[config.mk]
export PLATFORM = asap7
export DESIGN_NAME = fir_output_buffer_flat
export DESIGN_NICKNAME = d
export VERILOG_FILES = /design/src/rtl/fir_output_buffer_if.sv /design/src/rtl/fir_output_buffer.sv /design/src/flat_wrapper.sv
export SDC_FILE = /design/constraint.sdc
export NUM_CORES = 2
export LEC_CHECK = 0
export BUFFER_PORTS_ARGS = -buffer_cell BUFx2_ASAP7_75t_R
export CAP_MARGIN = 20
export CORE_ASPECT_RATIO = 0.8
export CORE_MARGIN = 1
export CORE_UTILIZATION = 45
export CORNER = BC
export CTS_CLUSTER_SIZE = 8
export DETAILED_ROUTE_END_ITERATION = 10
export GPL_TIMING_DRIVEN = 1
export REMOVE_ABC_BUFFERS = 1
export SYNTH_ARGS = -nofsm -noshare
export SYNTH_HDL_FRONTEND = slang
export SYNTH_SLANG_ARGS = --single-unit
[constraint.sdc]
# times in ps, capacitances in fF
create_clock -name clk -period 730 [get_ports clk]
set_clock_uncertainty 20 [all_clocks]
set_input_delay 109.5 -clock clk [delete_from_list [all_inputs] [get_ports clk]]
set_output_delay 109.5 -clock clk [all_outputs]
set_load 1 [all_outputs]
[src/rtl/fir_output_buffer_if.sv]
// Bundle of the FIR output buffer signals. The master side is the
// sample source plus the CSR read path. The slave side is the buffer itself.
interface fir_output_buffer_if #(
  parameter int DEPTH  = 64,
  parameter int ADDR_W = $clog2(DEPTH)
);
  logic              enable;
  logic              clear;
  logic              sample_valid;
  logic [15:0]       sample;
  logic              rd_req;
  logic [31:0]       rd_data;
  logic              rd_valid;
  logic [ADDR_W:0]   level;
  logic              empty;
  logic              full;
  logic              overflow;
  logic              underflow;

  modport master (
    output enable, clear, sample_valid, sample, rd_req,
    input  rd_data, rd_valid, level, empty, full, overflow, underflow
  );

  modport slave (
    input  enable, clear, sample_valid, sample, rd_req,
    output rd_data, rd_valid, level, empty, full, overflow, underflow
  );
endinterface

[src/rtl/fir_output_buffer.sv]
// FIR output buffer. It packs pairs of 16-bit samples into 32-bit words,
// with the older sample in the low half, and stores them in a synchronous
// FIFO that the CSR read path drains. Status and sticky error flags are
// registered.
module fir_output_buffer #(
  parameter int DEPTH  = 64,
  parameter int ADDR_W = $clog2(DEPTH)
) (
  input  logic clk,
  input  logic rst_n,
  fir_output_buffer_if.slave bus
);
  localparam int LVL_W = ADDR_W + 1;
  localparam logic [LVL_W-1:0] LVL_FULL = LVL_W'(DEPTH);

  typedef enum logic [0:0] {
    ST_LOW  = 1'b0,
    ST_HIGH = 1'b1
  } pack_state_t;

  pack_state_t       state_r;
  pack_state_t       state_nxt_s;
  logic [15:0]       held_r;
  logic              latch_low_s;
  logic              wr_req_s;
  logic [31:0]       wr_word_s;

  logic [31:0]       mem_r [DEPTH];
  logic [ADDR_W-1:0] wr_ptr_r;
  logic [ADDR_W-1:0] rd_ptr_r;
  logic [LVL_W-1:0]  level_r;
  logic [LVL_W-1:0]  level_nxt_s;
  logic              empty_r;
  logic              full_r;
  logic              overflow_r;
  logic              underflow_r;
  logic              rd_valid_r;
  logic [31:0]       rd_data_r;

  logic              wr_accept_s;
  logic              rd_accept_s;
  logic              ovf_event_s;
  logic              unf_event_s;

  // Pack FSM next state: clear and disable force LOW, and only valid samples advance it.
  always_comb begin
    state_nxt_s = state_r;
    latch_low_s = 1'b0;
    wr_req_s    = 1'b0;
    wr_word_s   = {bus.sample, held_r};
    if (bus.clear) begin
      state_nxt_s = ST_LOW;
    end else if (!bus.enable) begin
      state_nxt_s = ST_LOW;
    end else if (bus.sample_valid) begin
      case (state_r)
        ST_LOW: begin
          latch_low_s = 1'b1;
          state_nxt_s = ST_HIGH;
        end
        ST_HIGH: begin
          wr_req_s    = 1'b1;
          state_nxt_s = ST_LOW;
        end
        default: begin
          state_nxt_s = ST_LOW;
        end
      endcase
    end else begin
      state_nxt_s = state_r;
    end
  end

  // Accept reads and writes. A read frees a slot, so a write while full still fits in that cycle.
  always_comb begin
    rd_accept_s = 1'b0;
    wr_accept_s = 1'b0;
    ovf_event_s = 1'b0;
    unf_event_s = 1'b0;
    if (bus.clear) begin
      rd_accept_s = 1'b0;
      wr_accept_s = 1'b0;
    end else begin
      if (bus.rd_req) begin
        if (!empty_r) begin
          rd_accept_s = 1'b1;
        end else begin
          unf_event_s = 1'b1;
        end
      end else begin
        rd_accept_s = 1'b0;
      end
      if (wr_req_s) begin
        if (!full_r || rd_accept_s) begin
          wr_accept_s = 1'b1;
        end else begin
          ovf_event_s = 1'b1;
        end
      end else begin
        wr_accept_s = 1'b0;
      end
    end
  end

  // Next fill level: a write alone adds one, a read alone removes one, and clear empties the FIFO.
  always_comb begin
    level_nxt_s = level_r;
    if (bus.clear) begin
      level_nxt_s = {LVL_W{1'b0}};
    end else begin
      case ({wr_accept_s, rd_accept_s})
        2'b10:   level_nxt_s = level_r + LVL_W'(1);
        2'b01:   level_nxt_s = level_r - LVL_W'(1);
        default: level_nxt_s = level_r;
      endcase
    end
  end

  // Pack state register and held low half-word.
  always_ff @(posedge clk or negedge rst_n) begin
    if (!rst_n) begin
      state_r <= ST_LOW;
      held_r  <= 16'h0000;
    end else begin
      state_r <= state_nxt_s;
      if (bus.clear) begin
        held_r <= 16'h0000;
      end else if (latch_low_s) begin
        held_r <= bus.sample;
      end
    end
  end

  // FIFO storage. It has no reset because stale contents are never read.
  always_ff @(posedge clk) begin
    if (wr_accept_s) begin
      mem_r[wr_ptr_r] <= wr_word_s;
    end
  end

  // Pointers, level, status and sticky flags.
  always_ff @(posedge clk or negedge rst_n) begin
    if (!rst_n) begin
      wr_ptr_r    <= {ADDR_W{1'b0}};
      rd_ptr_r    <= {ADDR_W{1'b0}};
      level_r     <= {LVL_W{1'b0}};
      empty_r     <= 1'b1;
      full_r      <= 1'b0;
      overflow_r  <= 1'b0;
      underflow_r <= 1'b0;
    end else if (bus.clear) begin
      wr_ptr_r    <= {ADDR_W{1'b0}};
      rd_ptr_r    <= {ADDR_W{1'b0}};
      level_r     <= {LVL_W{1'b0}};
      empty_r     <= 1'b1;
      full_r      <= 1'b0;
      overflow_r  <= 1'b0;
      underflow_r <= 1'b0;
    end else begin
      if (wr_accept_s) begin
        wr_ptr_r <= wr_ptr_r + ADDR_W'(1);
      end
      if (rd_accept_s) begin
        rd_ptr_r <= rd_ptr_r + ADDR_W'(1);
      end
      level_r     <= level_nxt_s;
      empty_r     <= (level_nxt_s == {LVL_W{1'b0}});
      full_r      <= (level_nxt_s == LVL_FULL);
      overflow_r  <= overflow_r | ovf_event_s;
      underflow_r <= underflow_r | unf_event_s;
    end
  end

  // Registered read port. rd_data holds its value when nothing is read.
  always_ff @(posedge clk or negedge rst_n) begin
    if (!rst_n) begin
      rd_data_r  <= 32'h0000_0000;
      rd_valid_r <= 1'b0;
    end else begin
      rd_valid_r <= rd_accept_s;
      if (rd_accept_s) begin
        rd_data_r <= mem_r[rd_ptr_r];
      end
    end
  end

  assign bus.rd_data   = rd_data_r;
  assign bus.rd_valid  = rd_valid_r;
  assign bus.level     = level_r;
  assign bus.empty     = empty_r;
  assign bus.full      = full_r;
  assign bus.overflow  = overflow_r;
  assign bus.underflow = underflow_r;

endmodule

[src/flat_wrapper.sv]
// flat-port wrapper written by rule: the top's interface ports become plain ports
module fir_output_buffer_flat 
#(
  parameter int DEPTH  = 64,
  parameter int ADDR_W = $clog2(DEPTH)
)
  (clk, rst_n, bus_enable, bus_clear, bus_sample_valid, bus_sample, bus_rd_req, bus_rd_data, bus_rd_valid, bus_level, bus_empty, bus_full, bus_overflow, bus_underflow);
  fir_output_buffer_if #(.DEPTH(DEPTH), .ADDR_W(ADDR_W)) bus_i ();
  input  logic clk;
  input  logic rst_n;
  input wire logic [$bits(bus_i.enable)-1:0] bus_enable;
  input wire logic [$bits(bus_i.clear)-1:0] bus_clear;
  input wire logic [$bits(bus_i.sample_valid)-1:0] bus_sample_valid;
  input wire logic [$bits(bus_i.sample)-1:0] bus_sample;
  input wire logic [$bits(bus_i.rd_req)-1:0] bus_rd_req;
  output wire logic [$bits(bus_i.rd_data)-1:0] bus_rd_data;
  output wire logic [$bits(bus_i.rd_valid)-1:0] bus_rd_valid;
  output wire logic [$bits(bus_i.level)-1:0] bus_level;
  output wire logic [$bits(bus_i.empty)-1:0] bus_empty;
  output wire logic [$bits(bus_i.full)-1:0] bus_full;
  output wire logic [$bits(bus_i.overflow)-1:0] bus_overflow;
  output wire logic [$bits(bus_i.underflow)-1:0] bus_underflow;
  assign bus_i.enable = bus_enable;
  assign bus_i.clear = bus_clear;
  assign bus_i.sample_valid = bus_sample_valid;
  assign bus_i.sample = bus_sample;
  assign bus_i.rd_req = bus_rd_req;
  assign bus_rd_data = bus_i.rd_data;
  assign bus_rd_valid = bus_i.rd_valid;
  assign bus_level = bus_i.level;
  assign bus_empty = bus_i.empty;
  assign bus_full = bus_i.full;
  assign bus_overflow = bus_i.overflow;
  assign bus_underflow = bus_i.underflow;
  fir_output_buffer #(.DEPTH(DEPTH), .ADDR_W(ADDR_W)) u_core (.clk(clk), .rst_n(rst_n), .bus(bus_i));
endmodule
== Yosys cells after proc, flatten, opt, wreduce, memory -nomap -nowiden ==
Memory sizes are Yosys's and may differ from the RTL's. A register that Yosys moved wholly into a read port is not among the register bits.
Index checks and enable logic that the tools add are counted.
Word-level totals
  register bits after elaboration: 41
  bits in writable memories: 2048
  bits of input ports: 22
  output and inout bits: 44
  word-level logic and storage cells: 69
  memories: 1
Cells by class
  $add $sub $neg: 4
  equality and inequality tests: 4
  muxes and demuxes: 40
  bitwise operators: 3
  reductions and logical operators: 7
Memory list
  u_core.mem_r: words 64, bits a word 32, read ports 1, clocked after Yosys merged registers in 1, write ports 1, line fir_output_buffer.sv:28  | logic [31:0] mem_r [DEPTH];
Operators by type and width (count)
  two-way mux 16 bit: 2
  two-way mux 1 bit: 30
  two-way mux 6 bit: 4
  two-way mux 7 bit: 2
  one-hot mux 7 bit (2 select lines): 1
  adder 6 x 1 -> 6 bit, second input constant: 2
  adder 7 x 1 -> 7 bit, second input constant: 1
  == test 7 bit, second input constant: 1
  logical NOT 7 bit: 1
  subtractor 7 x 1 -> 7 bit, second input constant: 1
  nonzero test 2 bit: 3
  inequality test 3 x 1 -> 1 bit, second input constant: 1
  == test 2 x 1 -> 1 bit, second input constant: 1
  == test 2 bit, second input constant: 1
  logical NOT 1 bit: 2
  bitwise OR 1 bit: 2
  one-hot mux 1 bit (2 select lines): 1
  logical OR 1 bit: 1
  NOT 1 bit: 1

== Logic depth before layout (Yosys ltp) ==
  word-level depth: 12
  mapped depth: 13
  depth with buffers taken out: 12

== Least setup slack after synthesis ==
Ideal clock, no wire load.
  path type: input -> register
  from: in bus_clear
  to: reg u_core.full_r (netlist: u_core.bus.full)
  setup time: 14.9 ps
  arrival time: 357.2 ps
  setup slack: 337.9 ps
  stages: 13
  path buffers: 2
  path through: BUFx4f -> OR2x2 -> BUFx2 -> INVx2 -> NAND2x1 -> FAx1 -> INVx1 -> OR3x1 -> OR2x2 -> OA21x2 -> AO21x1 -> XNOR2x2 -> AND3x1
On the way
  cells in the longest elaborated chain, start to end: 8
  elaborated cells on any way between the ends: 10
  classes of those cells: 3 x eq/ne; 7 x mux
RTL lines
  start, declared: line flat_wrapper.sv:12  | input wire logic [$bits(bus_i.clear)-1:0] bus_clear;
  two-way mux 1 bit: line fir_output_buffer.sv:51  | if (bus.clear) begin
  two-way mux 1 bit: line fir_output_buffer.sv:93  | if (wr_req_s) begin
  two-way mux 1 bit: line fir_output_buffer.sv:80  | if (bus.clear) begin
  == test 2 x 1 -> 1 bit / == test 2 bit (equally long branches): line fir_output_buffer.sv:111  | case ({wr_accept_s, rd_accept_s})
  one-hot mux 7 bit (2 select lines): line fir_output_buffer.sv:111
  two-way mux 7 bit: line fir_output_buffer.sv:108  | if (bus.clear) begin
  == test 7 bit: line fir_output_buffer.sv:168  | full_r <= (level_nxt_s == LVL_FULL);
  two-way mux 1 bit *: line fir_output_buffer.sv:151  | end else if (bus.clear) begin
  end signal, assigned: line fir_output_buffer.sv:168
  end, declared: line fir_output_buffer.sv:34  | logic full_r;
Every way passes the cells marked *; elsewhere a longest branch is shown, timed or not.
A chain may end at the register's enable or synchronous reset.

== Final worst setup path ==
  from: in bus_clear
  to: mem u_core.mem_r[12][31]
On the way
  cells in the longest elaborated chain, start to end: 5
RTL lines
  two-way mux 1 bit: line fir_output_buffer.sv:51
  two-way mux 1 bit: line fir_output_buffer.sv:93
  two-way mux 1 bit *: line fir_output_buffer.sv:80
  two-way mux 1 bit *: line fir_output_buffer.sv:136  | if (wr_accept_s) begin
  two-way mux 1 bit (not written as such) *: line fir_output_buffer.sv:137  | mem_r[wr_ptr_r] <= wr_word_s;
  end, declared: line fir_output_buffer.sv:28
Marked as above.

==> results.md <==
* Crit start category: input port
* CP endpoint kind: flip-flop
* H-tree levels at 5
* Top cells by area in the synthesized netlist: DFFHQNx1 (42%), NAND2x1 (10%), AO21x1 (6.6%)
* PortBufs at 65
* Worst setup slack after layout at 214 ps
* Design Area, Final at 1540 um^2
* Most numerous cell on the critical path: BUFx2
* Diode count at 0
* Drt drc at 0
* Maximum fanout along the worst path at 84
* Total Routing Usage GR at 13.9%
* Critical path's slowest cell: NAND2x1
* GPL Wtd Cong at 0.584
* Number of global-route vias before repair at 88,400
* Post-Place Setup Slack at 193 ps
* Core area at 3170 um^2
* Yosys Warn Count at 1
* Synth top area share at 41.5%
* Register area share after synthesis at 43.5%
* CTS Sinks at 2,121
* Failing checks: max-slew violations
* Peak VDD IR at 4480 uV
* FMAX at 1.94 GHz
* Initial Util at 45.3%
* HP Class: reg -> reg
* First-pass GRT wire length at 58.0 mm
* Power per standard cell area at 8910 nW/um^2
* DR pass1 iterations at 5
* Post-route non-filler standard cell count at 11,300
* Die Height at 52.6 um
* Syn Area/Cell at 0.129 um^2
* Final HPWL DP at 24.6 mm
* Wire length per cell at 3.65 um
* Crit-path max cell delay at 145 ps
* 1st-iter DRT viols at 2,611
* Maximum root-to-sink buffer count at 4
* Placed Area at 1400 um^2
* RSZ-0062 raised after global routing: false
* Worst-path cell chain: BUFx2, BUFx2, INVx2, AND4x1, AND2x2, AND4x2, BUFx6f, NAND2x1, AO21x1
* Fin. max-slew vios at 28
* Synth area leader: DFFHQNx1
* Rows at 186
* Buffer and inverter count on the worst path at 4
* Routed Wire Length at 41.3 mm
* Period utilization at 70.6%
* Root Buffer: BUFx16f
* Total of max-cap violations at 0
* Final min period at 516 ps
* Clock slew at reported path FFs at 8 ps
* Post-synth ARST share at 3.44%
* Family with the most delay on the worst path: simple AND/OR/NAND/NOR gates
* Clock Latency Late Sink at 104 ps
* Primary FF master, synth: DFFHQNx1
* Die ar. at 3430 um^2
* Nets@finish at 10,700
* Hold-fix buffers, CTS at 10
* Seq cells post-synth at 2,121
* Syn Inst Count at 11,200
* Postcts setup bufs at 0
* DR vias/cell at 9.17
* WS Path Type: in -> reg
* Antenna-violating nets left at 0
* Post-Place Cells at 10,900
* Data arrival, critical path at 581 ps
* Status: finished, violations left
* Post-synthesis cell type count at 42
* Worst hold slack at 15.3 ps
* CTS tree: done
* Largest net degree at the start of global routing at 154
* Area Growth Syn to Fin at 6.96%
* Final-report setup violation count at 0
* Final hold violation count at 0
* Worst Max-Slew Pin Slew at 355 ps
* CTS Buf Count at 307
* Via count at 104,000
* Leak pwr at 1.13 uW
* Die W at 65.2 um
* Resized cells post-CTS at 0
* Util after Layout at 48.5%
* I/O pins at 66
* Max-slew headroom at -11.0%
* Share of cells above drive strength 1 at 21.0%
* Global route overflow at 0
* Mapped cell area at 1440 um^2
* WP data required at 795 ps
## metrics by stage
stage,setup TNS (ps),total power [uW]
finish,0,13700
global route,0,13900
CTS,0,13700
detailed placement,0,6040
global placement,0,6040
floorplan,-316153,5670
## routing by layer
layer | track usage, % | vias to the layer above | wire length (um)
M4 | 3.70 | 744 | 4880
M3 | 27.9 | 7286 | 19700
M2 | 33.9 | 59100 | 15800
M6 | 0 | 0 | 12
M7 | 0 | - | 0
M5 | 2.17 | 8 | 946
M1 | - | 36700 | -
## sequential cells by signal (all words and copies together) (netlist names)
register              cells
u_core.bus.rd_data       32
u_core.bus.rd_valid       1
u_core.bus.underflow      1
u_core.held_r            16
u_core.bus.overflow       1
u_core.bus.full           1
u_core.wr_ptr_r           6
u_core.mem_r           2048
u_core.state_r            1
u_core.bus.empty          1
u_core.bus.level          7
u_core.rd_ptr_r           6
## report_power, final
group          switching, uW  internal [uW]
Sequential              55.6           4480
Combinational            868            553
Clock                   2060           5680
Total                   2990          10700
## synthesized netlist by cell type (25+ instances only)
cell type / number
AO21x1: 1088
AND3x1: 989
NOR2x1: 638
AOI21x1: 694
AND4x1: 25
BUFx2: 945
OR4x1: 183
AO22x1: 39
INVx1: 808
OR3x1: 93
DFFHQNx1: 2048
OA211x2: 784
AO33x2: 124
OA21x2: 401
DFFASRHQNx1: 73
BUFx3: 148
AND2x2: 227
NAND2x1: 1677
## cell type report
| type | count | area [um^2] |
|---|---|---|
| Sequential cell | 2121 | 625 |
| Timing Repair Buffer | 268 | 25.9 |
| Clock buffer | 351 | 138 |
| Fill cell | 14800 | 1630 |
| Tie cell | 73 | 3.19 |
| Multi-Input combinational cell | 7120 | 692 |
| Tap cell | 560 | 16.3 |
| Clock inverter | 8 | 2.06 |
| Inverter | 813 | 35.8 |
## path summary, 6_finish.rpt
check / cells after the start / end / slack, ps / from
setup / recovery: 9 / u_core.mem_r[12][31]$_DFFE_PP_ / 214 / bus_clear
hold / removal: 1 / u_core.mem_r[46][2]$_DFFE_PP_ / 15 / u_core.mem_r[46][2]$_DFFE_PP_
setup reg to reg: 7 / u_core.bus.rd_data[16]$_DFFE_PN0P_ / 232 / u_core.rd_ptr_r[0]$_DFFE_PN0P_
hold reg to reg: 1 / u_core.mem_r[46][2]$_DFFE_PP_ / 15 / u_core.mem_r[46][2]$_DFFE_PP_
max in group asynchronous: 5 / u_core.bus.rd_valid$_DFF_PN0_ / 583 / rst_n
min in group asynchronous: 5 / u_core.bus.empty$_DFF_PN1_ / 32 / rst_n
## kinds of logic after synthesis
| logic type | after synthesis | synth area share (%) |
|---|---|---|
| AND/OR/NAND/NOR | 3908 | 24.2 |
| AO/OA/AOI/OAI | 3203 | 23.7 |
| flip-flops | 2121 | 43.5 |
| buffers and inverters | 1940 | 8.53 |
| XOR/XNOR | 8 | 0.0892 |
| adder cells (fa/ha/maj) | 1 | 0.0142 |
| other | 1 | 0.00304 |
## cell usage in the layout (no fill, tap or decap), drive strengths merged, types with 401 or more instances in the layout
master	n
AND3	989
AO21	1102
AOI21	694
BUF	619
DFFHQN	2048
INV	817
NAND2	1683
NOR2	643
OA21	401
OA211	784
## worst register-to-register path: cells and delay by family (launching register included)
| family | cells | stage delay, ps |
|---|---|---|
| flops | 1 | 92 |
| simple gates | 3 | 99 |
| compound gates | 2 | 168 |
| buf+inv | 2 | 106 |
Note: power is estimated with default switching activity, not from simulation.
